[src/rtl/downlink_sequencer.sv]
// Digital downlink sequencer: double-buffers channel 34/35 words and shifts
// out one order-bit + word1 + word2 + gap frame per DKSTRT, one bit per DKBSNC.
module downlink_sequencer #(
  parameter int unsigned GAP_BITS  = 7,
  parameter int unsigned WORD_BITS = 16
) (
  input  logic                 CLOCK,
  input  logic                 rst_,
  input  logic                 GOJAM,
  input  logic                 WCH34_,
  input  logic                 WCH35_,
  input  logic [WORD_BITS-1:0] CHWL_,
  input  logic                 DKSTRT,
  input  logic                 DKBSNC,
  output logic                 DKDATA,
  output logic                 DKDAT_,
  output logic                 ORDRBT,
  output logic [4:0]           DKCTR,
  output logic                 BUSY,
  output logic                 DNRPT,
  output logic                 SYNERR
);

  typedef enum logic [2:0] {IDLE, ORDER, WORD1, WORD2, GAP} state_t;

  localparam logic [4:0] CTR_TOP = 5'(WORD_BITS - 1);
  localparam logic [4:0] GAP_TOP = 5'((GAP_BITS == 0) ? 0 : GAP_BITS - 1);

  state_t               state, state_n;
  logic [WORD_BITS-1:0] buf34, buf35, sr1, sr2, sr1_n, sr2_n;
  logic                 v34, v35, ordbit, ordbit_n;
  logic                 latch, dnrpt_n, data_n;
  logic [4:0]           ctr_n;

  always_comb begin
    state_n = state;
    ctr_n   = DKCTR;
    latch   = 1'b0;
    dnrpt_n = 1'b0;
    case (state)
      IDLE: begin
        // A simultaneous DKBSNC is deliberately ignored here.
        if (DKSTRT) begin
          state_n = ORDER;
          ctr_n   = '0;
          latch   = 1'b1;
        end
      end
      ORDER: begin
        if (DKBSNC) begin
          state_n = WORD1;
          ctr_n   = CTR_TOP;
        end
      end
      WORD1: begin
        if (DKBSNC) begin
          if (DKCTR == '0) begin
            state_n = WORD2;
            ctr_n   = CTR_TOP;
          end else begin
            ctr_n = DKCTR - 5'd1;
          end
        end
      end
      WORD2: begin
        if (DKBSNC) begin
          if (DKCTR == '0) begin
            dnrpt_n = 1'b1;
            if (GAP_BITS == 0) begin
              state_n = IDLE;
              ctr_n   = '0;
            end else begin
              state_n = GAP;
              ctr_n   = GAP_TOP;
            end
          end else begin
            ctr_n = DKCTR - 5'd1;
          end
        end
      end
      GAP: begin
        if (DKBSNC) begin
          if (DKCTR == '0) begin
            state_n = IDLE;
            ctr_n   = '0;
          end else begin
            ctr_n = DKCTR - 5'd1;
          end
        end
      end
      default: begin
        state_n = IDLE;
        ctr_n   = '0;
      end
    endcase
  end

  // Output bit is derived from next-state values so DKDATA can be registered.
  always_comb begin
    sr1_n    = latch ? buf34 : sr1;
    sr2_n    = latch ? buf35 : sr2;
    ordbit_n = latch ? (v34 & v35) : ordbit;
    data_n   = 1'b0;
    case (state_n)
      ORDER:   data_n = ordbit_n;
      WORD1:   data_n = sr1_n[ctr_n[3:0]];
      WORD2:   data_n = sr2_n[ctr_n[3:0]];
      default: data_n = 1'b0;
    endcase
  end

  always_ff @(posedge CLOCK) begin
    if (!rst_ || GOJAM) begin
      state  <= IDLE;
      buf34  <= '0;
      buf35  <= '0;
      sr1    <= '0;
      sr2    <= '0;
      v34    <= 1'b0;
      v35    <= 1'b0;
      ordbit <= 1'b0;
      DKCTR  <= '0;
      DKDATA <= 1'b0;
      DKDAT_ <= 1'b1;
      ORDRBT <= 1'b0;
      BUSY   <= 1'b0;
      DNRPT  <= 1'b0;
      SYNERR <= 1'b0;
    end else begin
      state  <= state_n;
      sr1    <= sr1_n;
      sr2    <= sr2_n;
      ordbit <= ordbit_n;
      DKCTR  <= ctr_n;
      DKDATA <= data_n;
      DKDAT_ <= ~data_n;
      ORDRBT <= (state_n == ORDER);
      BUSY   <= (state_n != IDLE);
      DNRPT  <= dnrpt_n;
      if (!WCH34_) buf34 <= ~CHWL_;
      if (!WCH35_) buf35 <= ~CHWL_;
      // A write in the latch cycle wins over the latch clearing the flag.
      if (!WCH34_)    v34 <= 1'b1;
      else if (latch) v34 <= 1'b0;
      if (!WCH35_)    v35 <= 1'b1;
      else if (latch) v35 <= 1'b0;
      if (DKSTRT && state != IDLE) SYNERR <= 1'b1;
    end
  end

endmodule

[config.mk]
export PLATFORM = ihp-sg13g2
export DESIGN_NAME = downlink_sequencer
export DESIGN_NICKNAME = d
export VERILOG_FILES = /design/src/rtl/downlink_sequencer.sv
export SDC_FILE = /design/constraint.sdc
export NUM_CORES = 1
export LEC_CHECK = 0
export ABC_AREA = 1
export ABC_CLOCK_PERIOD_IN_PS = 3500
export BUFFER_PORTS_ARGS = -buffer_cell sg13g2_buf_2
export CORE_MARGIN = 20
export CORE_UTILIZATION = 45
export CTS_BUF_LIST = sg13g2_buf_4 sg13g2_buf_8
export CTS_CLUSTER_DIAMETER = 200
export DETAILED_ROUTE_END_ITERATION = 6
export GPL_TIMING_DRIVEN = 0
export PLACE_DENSITY = 0.74
export SYNTH_ARGS = -nofsm -noshare
export SYNTH_HDL_FRONTEND = slang
export SYNTH_SLANG_ARGS = --single-unit
[constraint.sdc]
create_clock -name CLOCK -period 3.5 [get_ports CLOCK]
set_input_delay 0.175 -clock CLOCK [delete_from_list [all_inputs] [get_ports CLOCK]]
set_output_delay 0.175 -clock CLOCK [all_outputs]
set_load 0.01 [all_outputs]
-- Word-level counts from Yosys, hierarchy flattened
Cells that the tools add are included.
- flip-flop bits (word level): 81
- logic and storage cells: 78
- add/sub/neg operators: 1
- magnitude comparators: 1
- eq/ne operators: 14
- muxes and demuxes: 32
- bitwise logic cells: 5
- reduce and logical (&&, ||, !) cells: 9
- operators by type and width (cell ; count):
    2-to-1 mux 5 bit ; 8
    2-to-1 mux 16 bit ; 2
    case mux 5 bit (5 select lines) ; 1
    2-to-1 mux 3 bit ; 8
    inverter 16 bit ; 1
    case mux 3 bit (5 select lines) ; 1
    equality test 3 x 2 -> 1 bit (second input constant) ; 4
    inequality test 2 bit (second input constant) ; 5
    2-to-1 mux 1 bit ; 9
    binary-select mux 1 bit (select 4 bit) ; 2
    equality test 3 x 1 -> 1 bit (second input constant) ; 2
    nonzero test 3 bit ; 2
    zero test 5 bit ; 1
    less-than comparator 4 x 5 -> 1 bit (second input constant) ; 1
    AND reduction 5 bit ; 1
    subtractor 5 x 1 -> 5 bit (second input constant) ; 1
    inequality test 2 x 1 -> 1 bit (second input constant) ; 2
    equality test 3 bit (second input constant) ; 1
    zero test 3 bit ; 1
    inverter 1 bit ; 3
    case mux 1 bit (3 select lines) ; 1
    OR reduction 3 bit ; 1
    AND 1 bit ; 1
    logical AND 1 bit ; 1
    other kinds (2) ; 2

-- Depth between registers and ports, before layout
Gate-level depths: netlist of the first run.
- depth in word-level cells: 8
- mapped depth: 16

-- Worst setup path after synthesis of the first run
Ideal clock, no wire load.
- path kind: register to register
- from: reg DKCTR[0]
- to: reg DKDAT_
- arrival: 1234 ps
- required time: 3382 ps
- path slack: 2148 ps
- stages on the path, launching flop included: 14
- path buffers: 1
- cells stage by stage: dfrbpq_1 > nor2_2 > nand3_1 > nand2_1 > nand3_1 > nand2_2 > buf_8 > nand2_1 > nand3_1 > nand3_1 > nand3_1 > nand3b_1 > nor2b_1 > nor2b_2
- longest elaborated chain between the ends: 8
- ends and longest elaborated chain (item ; line ; source):
    start: declaration ; 18 ; output logic [4:0] DKCTR,
    start signal: assignment ; 134 ; DKCTR <= ctr_n;
    subtractor 5 x 1 -> 5 bit / zero test 5 bit (equally long branches) ; n/a ;
    2-to-1 mux 5 bit (on tied branches) ; 83, 57, 67 ;
    2-to-1 mux 5 bit (on tied branches) ; 82, 56, 66 ;
    case mux 5 bit (5 select lines) ; 40 ; case (state)
    binary-select mux 1 bit (select 4 bit) (on tied branches) ; 107, 106 ;
    2-to-1 mux 1 bit (on tied branches) ; 107, 106 ;
    case mux 1 bit (3 select lines) (*) ; 104 ; case (state_n)
    inverter 1 bit (*) ; 136 ; DKDAT_ <= ~data_n;
    end signal: assignment ; 136 ;
    end: declaration ; 16 ; output logic DKDAT_,
Every way passes the cells marked *; elsewhere a longest branch is shown, timed or not. The select of a mux whose other input is x is not followed.
A chain may end at the register's enable or synchronous reset.

-- Worst setup path after layout of the first run
- from: reg state[1]
- to: reg DKDAT_
- longest elaborated chain between the ends: 7
- ends and longest elaborated chain (item ; line ; source):
    start: declaration ; 29 ; state_t state, state_n;
    start signal: assignment ; 130 ; state <= state_n;
    branches (longest 5 deep; another with case mux 5 bit (5 select lines)) ; n/a ;
    case mux 1 bit (3 select lines) (*) ; 104 ;
    inverter 1 bit (*) ; 136 ;
Every way passes the cells marked *. The select of a mux whose other input is x is not followed.

==> results of run 1 <==
==> logic make-up after synthesis <==
logic type / Yosys count / synth area share
compound gates: 110 / 0.139
buf+inv: 93 / 0.0832
flops: 81 / 0.551
other cells: 1 / 0.00101
simple gates: 192 / 0.222
xor+xnor: 2 / 0.00403
==> worst paths after layout <==
kind	from	endpoint	depth (start not counted)
worst max register to register	state[1]	DKDAT_	15
worst min-delay path	DKSTRT	SYNERR	3
worst max-delay path	state[1]	DKDAT_	15
worst min register to register	SYNERR	SYNERR	2
==> stage by stage <==
step / setup slack [ns] / area [sq um]
after floorplan: 2.15 / 7780
after global placement: 1.92 / 8060
after detailed placement: 1.54 / 8250
after CTS: 1.53 / 8720
after global routing: 1.36 / 8720
final: 1.49 / 8720
==> worst min-delay path: stages <==
cell and delay, ns:
buf_2 0.07, a21oi_1 0.07, nor2_1 0.03
==> power breakdown <==
group | switching [uW] | internal [uW] | total, uW
Sequential | 4.43 | 1280 | 1280
Clock | 249 | 357 | 606
Combinational | 87.9 | 39.1 | 127
Total | 341 | 1670 | 2020
==> placed cells by master (no fill, tap or decap) <==
| cell | instances |
|---|---|
| inv_2 | 2 |
| a22oi_1 | 1 |
| inv_1 | 79 |
| xnor2_1 | 1 |
| nand2b_1 | 2 |
| nand2b_2 | 1 |
| nand2_2 | 10 |
| nor2_1 | 78 |
| nor3_2 | 2 |
| xor2_1 | 1 |
| buf_8 | 17 |
| buf_1 | 45 |
| nor3_1 | 6 |
| nor2b_2 | 1 |
| o21ai_1 | 36 |
| nor2_2 | 3 |
| buf_2 | 36 |
| a21oi_1 | 73 |
| tiehi | 81 |
| nand3b_1 | 3 |
| nand2_1 | 37 |
| or3_1 | 1 |
| buf_4 | 3 |
| dfrbpq_1 | 81 |
| nand3_1 | 44 |
| nor2b_1 | 4 |
==> flip-flops by register name (all words and copies together) (netlist names), 3 cells and up <==
register	cells
state	3
buf35	16
sr2	16
sr1	16
buf34	16
DKCTR	5
==> layout make-up <==
class | instances | area share
Sequential cell | 81 | 0.455
Tie cell | 81 | 0.0674
Clock inverter | 15 | 0.00936
Buffer | 27 | 0.0270
Inverter | 66 | 0.0416
Timing Repair Buffer | 57 | 0.0539
Clock buffer | 17 | 0.0449
Multi-Input combinational cell | 304 | 0.301
==> per-layer routing <==
layer / track usage / up-vias
Metal4: 0 / 0
Metal2: 0.181 / 1511
Metal1: - / 1854
Metal5: 0 / -
Metal3: 0.111 / 109
==> metrics.yaml, run 1 <==
die:
  core_sq_um: 15300
  num_io_pins: 34
  die_w_um: 166
  core.rowCount: 32
  die_h_um: 166
  taps: 0
  die-area_sq_um: 27700
  start_util: 0.471
route:
  wl_per_cell_um: 21.6
  dr_wl_metal3_mm: 6.20
  dr.first_iter.drc_count: 160
  drt-metal2-wl_mm: 7.15
  routed_via_density: 5.36
  routed-wl-metal4_um: 654
  highest_layer: "Metal4"
  drt-total-wl_mm: 14.0
  num_vias: 3474
  drt_first_pass_iters: 4
  antenna_left: 0
  drcViolationCount: 0
grt:
  grt_overflow_total: 0
  grt_usage: 0.0709
  grt_pass1_wl_mm: 22.4
  antenna_found_initial: 0
  grt_max_degree: 17
  grt_pass1_vias: 3458
run:
  cap_violations: 0
synth:
  syn_avg_cell_area_sq_um: 15.0
  yosysTopAreaCellShare: 0.551
  yosys-top-cells-count: "dfrbpq_1 (81), nor2_1 (78), a21oi_1 (73)"
  syn_area_sq_um: 7200
  yosysSeqAreaShare: 0.551
  yosysMostFrequentCell: "dfrbpq_1"
  ys_ff_latch: 81
  synthCells: 479
  yosysWarnings: 1
  synth.top_cells.by_area: "dfrbpq_1 (55%), a21oi_1 (9.2%), nor2_1 (7.9%), nand3_1 (5.5%), inv_1 (4.8%)"
  ys_types: 26
  yosysTopAreaCell: "dfrbpq_1"
  synth_flop_cell: "dfrbpq_1"
clock_tree:
  cts_resized: 0
  clkTransAtPathRegs_ns: 0.04
  cts_buffer_depth: 2
  root_buffer: "buf_4"
  cts_setup_buffers: 0
  ctsHoldBuffers: 0
  cts_buffers: 17
  clock_sinks: 81
  cts_tree: "done"
  worstSkewPairLatency_ns: 0.34
  htreeDepth: 4
placement:
  io_buffers: 31
  dp_hpwl_mm: 11.5
  dpl.cell_count: 616
  gp_congestion: 0.528
critical_path:
  crit_path_end_kind: "register"
  crit_top_cell: "nand3_1"
  cp_cell_sequence: "nor3_2 -> nand2_1 -> buf_2 -> buf_4 -> buf_1 -> buf_4 -> buf_1 -> a21oi_1 -> nand2_1 -> nand3_1 -> nand3_1 -> nand3_1 -> nand3b_1 -> nor2b_1 -> nor2b_2"
  path_max_fanout: 8
  cp.arrival_ns: 2.22
  critPathKind: "reg -> reg"
  slowest_stage: "dfrbpq_1"
  critPathMaxStageDelay_ns: 0.23
  rrSetupSlack_ns: 1.49
  cp.required_ns: 3.72
  crit_family: "simple AND/OR/NAND/NOR gates"
  cp.buffers_inverters: 5
  start_kind: "register"
timing:
  worst_pin_slew_ns: 0.242
  slew_headroom: 0.904
  fmax_mhz: 498
  slew_viol_final: 0
  rsz0062_at_grt: "false"
  finalSetupViolCount: 0
  setup_tns_ns: 0
  post-route-period-util: 0.574
  worst_hold_slack_ns: 0.0391
  drv_fanout: 1
  fin_skew_ns: 0.00407
  fin_crit_ns: 2.01
  finalHoldViolCount: 0
status:
  violations: "fanout limit"
  status: "finished with violations"
final_layout:
  multiInputGateArea_sq_um: 2620
  instances_no_fill: 648
  areaGrowthSynthToFinish_pct: 21.2
  final_nets: 658
  drive_gt1_frac: 0.116
  nFillCells: 892
  register_area_sq_um: 3970
  fin_util: 0.571
  antenna_cells: 0
power:
  irDropWorstVdd_uv: 4670
  power.leakage_uw: 0.440
  p_total_uw: 2020
  p_per_area_nw_per_um2: 231
hold_path:
  hold_class: "in -> reg"
Note: power is estimated with default switching activity, not from simulation.
==> run 2: changes to the inputs <==
--- a/config.mk
+++ b/config.mk
@@ -6,7 +6,7 @@
 export NUM_CORES = 1
 export LEC_CHECK = 0
 export ABC_AREA = 1
-export ABC_CLOCK_PERIOD_IN_PS = 3500
+export ABC_CLOCK_PERIOD_IN_PS = 1700
 export BUFFER_PORTS_ARGS = -buffer_cell sg13g2_buf_2
 export CORE_MARGIN = 20
 export CORE_UTILIZATION = 45
@@ -14,7 +14,7 @@
 export CTS_CLUSTER_DIAMETER = 200
 export DETAILED_ROUTE_END_ITERATION = 6
 export GPL_TIMING_DRIVEN = 0
-export PLACE_DENSITY = 0.74
+export PLACE_DENSITY = 0.76
 export SYNTH_ARGS = -nofsm -noshare
 export SYNTH_HDL_FRONTEND = slang
 export SYNTH_SLANG_ARGS = --single-unit
==> constraint.sdc (replaced) <==
create_clock -name CLOCK -period 1.7 [get_ports CLOCK]
set_input_delay 0.085 -clock CLOCK [delete_from_list [all_inputs] [get_ports CLOCK]]
set_output_delay 0.085 -clock CLOCK [all_outputs]
set_load 0.01 [all_outputs]
==> run 2 against run 1 <==
Net effect:
- the run still ends with fanout limit unresolved
- core utilization up 4.5 points
- hold slack worse by 0.011 ns
- routed wire length up 9.5%
- largest cell class unchanged
- largest power group unchanged
==> metrics.yaml, run 2 (same netlist as run 1, synthesis figures left out) <==
power:
  irDropWorstVdd_uv: 10900  # was 4670 uV
  power.leakage_uw: 0.421  # was 0.440 uW
  p_total_uw: 4230  # was 2020 uW
  p_per_area_nw_per_um2: 450  # was 231 nW/um^2
route:
  antenna_left: 0  # unchanged
  routed_via_density: 5.33  # was 5.36
  routed-wl-metal4_um: 472  # was 654 um
  num_vias: 3637  # was 3474
  drt-total-wl_mm: 15.3  # was 14.0 mm
  dr_wl_metal3_mm: 6.50  # was 6.20 mm
  dr.first_iter.drc_count: 262  # was 160
  drt-metal2-wl_mm: 8.34  # was 7.15 mm
  wl_per_cell_um: 22.5  # was 21.6 um
  drt_first_pass_iters: 4  # unchanged
  drcViolationCount: 0  # unchanged
clock_tree:
  cts_tree: "done"  # unchanged
  cts_buffers: 17  # unchanged
  worstSkewPairLatency_ns: 0.33  # was 0.34 ns
  root_buffer: "buf_4"  # unchanged
  cts_buffer_depth: 2  # unchanged
  clock_sinks: 81  # unchanged
  htreeDepth: 4  # unchanged
  clkTransAtPathRegs_ns: 0.04  # about the same
placement:
  placed_area_sq_um: 8250  # unchanged
  dp_hpwl_mm: 11.5  # about the same
  gp_congestion: 0.528  # about the same
  io_buffers: 31  # unchanged
timing:
  finalHoldViolCount: 0  # unchanged
  finalSetupViolCount: 0  # unchanged
  slew_headroom: 0.914  # was 0.904
  slew_viol_final: 0  # unchanged
  fin_skew_ns: 0.00406  # was 0.00407 ns
  fin_crit_ns: 1.63  # was 2.01 ns
  drv_fanout: 1  # unchanged
  fmax_mhz: 612  # was 498 MHz
  post-route-period-util: 0.961  # was 0.574
  worst_pin_slew_ns: 0.216  # was 0.242 ns
hold_path:
  min_to: "buf35[14]"  # was SYNERR
  hold_start: "CHWL_[14]"  # was DKSTRT
  hold_depth: 4  # was 3
  hold_class: "in -> reg"  # unchanged
grt:
  grt_max_degree: 17  # unchanged
  grt_pass1_wl_mm: 23.1  # was 22.4 mm
  antenna_found_initial: 0  # unchanged
  grt_pass1_vias: 3625  # was 3458
  grt_overflow_total: 0  # unchanged
  grt_usage: 0.0727  # was 0.0709
die:
  die_h_um: 166  # unchanged
  core_sq_um: 15300  # unchanged
  num_io_pins: 34  # unchanged
  start_util: 0.471  # unchanged
  core.rowCount: 32  # unchanged
  die_w_um: 166  # unchanged
  taps: 0  # unchanged
  die-area_sq_um: 27700  # unchanged
critical_path:
  crit_top_cell: "nand3_1"  # unchanged
  r2r_cells: 14  # was 15
  crit_path_end_kind: "register"  # unchanged
  start_kind: "register"  # unchanged
  path_max_fanout: 8  # unchanged
  critPathKind: "reg -> reg"  # unchanged
  reg2reg_from: "DKCTR[2]"  # was state[1]
  cp.required_ns: 1.91  # was 3.72 ns
  rrSetupSlack_ns: 0.07  # was 1.49 ns
  cp.arrival_ns: 1.85  # was 2.22 ns
  slowest_stage: "dfrbpq_2"  # was dfrbpq_1
  timing.rr.end: "DKDAT_"  # unchanged
  critPathMaxStageDelay_ns: 0.21  # was 0.23 ns
  cp_cell_sequence: "nor2_2 -> nand2_1 -> nor2b_1 -> nand2_1 -> nand3_1 -> buf_2 -> buf_2 -> nand3_1 -> nand3_1 -> nand3_1 -> nand3_1 -> nand3b_1 -> nor2b_2 -> nor2b_2"  # was nor3_2 -> nand2_1 -> buf_2 -> buf_4 -> buf_1 -> buf_4 -> buf_1 -> a21oi_1 -> nand2_1 -> nand3_1 -> nand3_1 -> nand3_1 -> nand3b_1 -> nor2b_1 -> nor2b_2
final_layout:
  drive_gt1_frac: 0.179  # was 0.116
  antenna_cells: 0  # unchanged
  final_common_cell: "tiehi"
  areaGrowthSynthToFinish_pct: 30.7  # was 21.2%
  mostFrequentLayoutCells: "tiehi (81), inv_1 (79), nor2_1 (78)"  # was dfrbpq_1 (81), tiehi (81), inv_1 (79)
  final_nets: 693  # was 658
  stdcell_area_sq_um: 9410  # was 8720 sq um
status:
  violations: "fanout limit"  # unchanged
  status: "finished with violations"  # unchanged
run:
  cap_violations: 0  # unchanged
-- run 2: how the worst max path moves through the flow --
| stage | start | endpoint | slack [ns] | depth (start not counted) |
|---|---|---|---|---|
| floorplan | DKCTR[0] | DKDAT_ | 0.35 | 13 |
| global placement | state[1] | DKDAT_ | 0.1 | 12 |
| detailed placement | state[1] | DKDAT_ | -0.23 | 15 |
| CTS | state[2] | DKDAT_ | 0.002 | 15 |
| global route | DKCTR[2] | DKDAT_ | -0.06 | 15 |
| finish | DKCTR[2] | DKDAT_ | 0.07 | 14 |
-- run 2: layer usage --
metal   part of all wire  GRT usage  vias to the layer above
Metal1                 -          -                     1917
Metal2              0.54      0.187                     1616
Metal3              0.42      0.112                      100
Metal4             0.031   0.000324                        4
Metal5            0.0021          0                        -
-- run 2: repair_timing --
action / in CTS / in global routing
endpoints found under the setup margin: 2 / 3
endpoints found under the hold margin: 20 / 0
pin swaps: 2 / 21
gates resized for setup: 9 / 56
setup buffers: 2 / 20
hold buffers: 13 / 0
-- run 2: power by group --
part / switching (uW) / internal, uW / total [uW]
registers: 9.30 / 2630 / 2640
clock network: 529 / 736 / 1260
logic: 202 / 126 / 328
-- run 2: worst max-delay path: cells and delay by family, from the launching register on --
family | cells | cell delay (ns)
flops | 1 | 0.21
buf+inv | 2 | 0.25
simple gates | 12 | 1.08
-- run 2: metrics by stage --
| step | cells | setup TNS (ns) | utilization | setup slack [ns] | hold slack, ns |
|---|---|---|---|---|---|
| floorplan | 559 | 0 | - | 0.348 | 0.211 |
| global placement | 590 | 0 | 0.528 | 0.0991 | 0.273 |
| detailed placement | 616 | -0.421 | 0.540 | -0.233 | 0.275 |
| CTS | 663 | 0 | 0.588 | 0.00215 | 0.00891 |
| global route | 683 | -0.0552 | 0.616 | -0.0552 | 0.0169 |
| finish | 683 | 0 | 0.616 | 0.0657 | 0.0283 |
-- run 2: area by class of cell --
cell class                 count  area, sq um
tie                           81          588
inverter                      66          363
clock buffer                  17          392
buffer                        27          269
sequential                    81         3980
clock inverter                15         81.6
fill                         807         5860
timing repair buffer          92          980
multi-input combinational    304         2750
==> run 3: changes to the inputs <==
--- a/config.mk
+++ b/config.mk
@@ -8,13 +8,16 @@
 export ABC_AREA = 1
 export ABC_CLOCK_PERIOD_IN_PS = 1700
 export BUFFER_PORTS_ARGS = -buffer_cell sg13g2_buf_2
+export CELL_PAD_IN_SITES_DETAIL_PLACEMENT = 2
+export CELL_PAD_IN_SITES_GLOBAL_PLACEMENT = 2
 export CORE_MARGIN = 20
-export CORE_UTILIZATION = 45
+export CORE_UTILIZATION = 36
 export CTS_BUF_LIST = sg13g2_buf_4 sg13g2_buf_8
 export CTS_CLUSTER_DIAMETER = 200
 export DETAILED_ROUTE_END_ITERATION = 6
+export GPL_ROUTABILITY_DRIVEN = 0
 export GPL_TIMING_DRIVEN = 0
-export PLACE_DENSITY = 0.76
+export PLACE_DENSITY = 0.88
 export SYNTH_ARGS = -nofsm -noshare
 export SYNTH_HDL_FRONTEND = slang
 export SYNTH_SLANG_ARGS = --single-unit
==> run 3 against run 2 <==
Net effect:
- the run still ends with fanout limit unresolved
- die area is 19% higher
- sequential cell count did not move
- total power grew 1.7%
- clock power up 5%
- setup slack lost 0.047 ns
- final area down 0.89%
- sequential power barely moved
- critical path depth rose by 2
- non-clock buffer count shrank 15
- core utilization is 13 points lower
- highest routed layer is now Metal4
==> metrics.yaml, run 3 (same netlist as run 1, synthesis figures left out) <==
die:
  die_h_um: 181  # was 166 um
  taps: 0  # unchanged
  die_w_um: 181  # was 166 um
  core_sq_um: 19200  # was 15300 sq um
  num_io_pins: 34  # unchanged
  core.rowCount: 36  # was 32
  die-area_sq_um: 32900  # was 27700 sq um
  start_util: 0.375  # was 0.471
critical_path:
  cp.required_ns: 1.82  # was 1.91 ns
  critPathKind: "reg -> reg"  # unchanged
  slowest_stage: "dfrbpq_2"  # unchanged
  cp_cell_sequence: "nor2_2 -> nand2_2 -> nand2_2 -> buf_1 -> nand3_1 -> nand2_2 -> buf_8 -> buf_16 -> nand2_1 -> nand3_1 -> nand3_1 -> nand3_1 -> nand3_1 -> nand2_1 -> nor2b_2 -> nor2b_2"  # was nor2_2 -> nand2_1 -> nor2b_1 -> nand2_1 -> nand3_1 -> buf_2 -> buf_2 -> nand3_1 -> nand3_1 -> nand3_1 -> nand3_1 -> nand3b_1 -> nor2b_2 -> nor2b_2
  reg2reg_from: "state[0]"  # was DKCTR[2]
  crit_path_end_kind: "register"  # unchanged
  timing.rr.end: "DKDAT_"  # unchanged
  crit_top_cell: "nand3_1"  # unchanged
  critPathMaxStageDelay_ns: 0.21  # about the same
  r2r_cells: 16  # was 14
  cp.arrival_ns: 1.80  # was 1.85 ns
  rrSetupSlack_ns: 0.02  # was 0.07 ns
  path_max_fanout: 8  # unchanged
  start_kind: "register"  # unchanged
timing:
  worst_hold_slack_ns: 0.0987  # was 0.0283 ns
  slew_viol_final: 0  # unchanged
  finalSetupViolCount: 0  # unchanged
  fin_skew_ns: 0.00583  # was 0.00406 ns
  rsz0062_at_grt: "true"
  post-route-period-util: 0.989  # was 0.961
  drv_fanout: 1  # unchanged
  setup_ws_ns: 0.0189  # was 0.0657 ns
  fmax_mhz: 595  # was 612 MHz
  slew_headroom: 0.906  # was 0.914
  finalHoldViolCount: 0  # unchanged
  setup_tns_ns: 0  # unchanged
  fin_crit_ns: 1.68  # was 1.63 ns
  worst_pin_slew_ns: 0.236  # was 0.216 ns
clock_tree:
  worstSkewPairLatency_ns: 0.23  # was 0.33 ns
  clock_sinks: 81  # unchanged
  cts_buffer_depth: 2  # unchanged
  clkTransAtPathRegs_ns: 0.03  # was 0.04 ns
  htreeDepth: 4  # unchanged
  cts_tree: "done"  # unchanged
  cts_buffers: 17  # unchanged
  root_buffer: "buf_8"  # was buf_4
final_layout:
  multiInputGateArea_sq_um: 2800  # was 2750 sq um
  areaGrowthSynthToFinish_pct: 29.5  # was 30.7%
  drive_gt1_frac: 0.210  # was 0.179
  final_nets: 678  # was 693
  mostFrequentLayoutCells: "tiehi (81), inv_1 (76), dfrbpq_1 (75)"  # was tiehi (81), inv_1 (79), nor2_1 (78)
  register_area_sq_um: 3980  # about the same
  antenna_cells: 0  # unchanged
  fin_util: 0.485  # was 0.616
  final_common_cell: "tiehi"  # unchanged
  nFillCells: 1267  # was 807
power:
  p_total_uw: 4310  # was 4230 uW
  p_per_area_nw_per_um2: 462  # was 450 nW/um^2
  irDropWorstVdd_uv: 6810  # was 10900 uV
  power.leakage_uw: 0.651  # was 0.421 uW
grt:
  grt_pass1_vias: 3922  # was 3625
  grt_usage: 0.0769  # was 0.0727
  grt_overflow_total: 0  # unchanged
  antenna_found_initial: 0  # unchanged
  grt_max_degree: 17  # unchanged
  grt_pass1_wl_mm: 28.2  # was 23.1 mm
route:
  wl_per_cell_um: 30.8  # was 22.5 um
  drt-total-wl_mm: 20.6  # was 15.3 mm
  dr_wl_metal3_mm: 7.96  # was 6.50 mm
  drt_first_pass_iters: 4  # unchanged
  antenna_left: 0  # unchanged
  num_vias: 3772  # was 3637
  drcViolationCount: 0  # unchanged
  routed-wl-metal4_mm: 1.04  # was 472 um
  dr.first_iter.drc_count: 202  # was 262
  drt-metal2-wl_mm: 11.6  # was 8.34 mm
  routed_via_density: 5.65  # was 5.33
status:
  violations: "fanout limit"  # unchanged
  status: "finished with violations"  # unchanged
hold_path:
  hold_class: "in -> reg"  # unchanged
  hold_start: "CHWL_[15]"  # was CHWL_[14]
  min_to: "buf34[15]"  # was buf35[14]
  hold_depth: 4  # unchanged
placement:
  dp_hpwl_mm: 14.2  # was 11.5 mm
  io_buffers: 31  # unchanged
  pre_cts_slack_ns: -0.428  # was -0.233 ns
run:
  cap_violations: 0  # unchanged
[run 3: through the flow]
stage               instance area (sq um)  std cells
floorplan                            7780        559
global placement                     8060        590
detailed placement                   8250        616
CTS                                  8850        652
global route                         9320        668
finish                               9320        668
[run 3: where the power goes]
part / switching (uW) / total (uW) / internal (uW)
Sequential: 11.0 / 2650 / 2630
Clock: 565 / 1320 / 755
Combinational: 224 / 340 / 116
[run 3: per-layer routing]
| metal | share of wire | vias to the layer above | track usage |
|---|---|---|---|
| Metal5 | 0 | - | 0 |
| Metal1 | - | 1894 | - |
| Metal3 | 0.39 | 102 | 0.108 |
| Metal4 | 0.050 | 0 | 0.00353 |
| Metal2 | 0.56 | 1776 | 0.208 |
[run 3: cell type report]
| type | count | area share |
|---|---|---|
| Sequential cell | 81 | 0.427 |
| Tie cell | 81 | 0.0631 |
| Timing Repair Buffer | 77 | 0.0891 |
| Clock buffer | 17 | 0.0430 |
| Inverter | 66 | 0.0399 |
| Multi-Input combinational cell | 304 | 0.300 |
| Clock inverter | 15 | 0.00876 |
| Buffer | 27 | 0.0290 |
[run 3: timing repair]
item,in CTS,in global routing
resized for setup,25,64
pin swaps,7,20
hold buffers,0,0
setup endpoints to repair,4,3
setup buffers,4,16
[run 3: worst max path at each step]
stage / startpoint / to / slack [ns] / depth (start not counted)
final: state[0] / DKDAT_ / 0.02 / 16
after global routing: state[0] / DKDAT_ / -0.12 / 16
after CTS: state[1] / DKDAT_ / 0.002 / 17
after detailed placement: state[1] / DKDAT_ / -0.43 / 14
after global placement: state[1] / DKDAT_ / 0.08 / 14
after floorplan: DKCTR[0] / DKDAT_ / 0.35 / 13
[run 3: worst max-delay path, delay by kind of cell (launching register included)]
kind                   cells  cell delay [ns]
AND/OR/NAND/NOR           13             1.11
buffers and inverters      3             0.26
flip-flops                 1             0.21
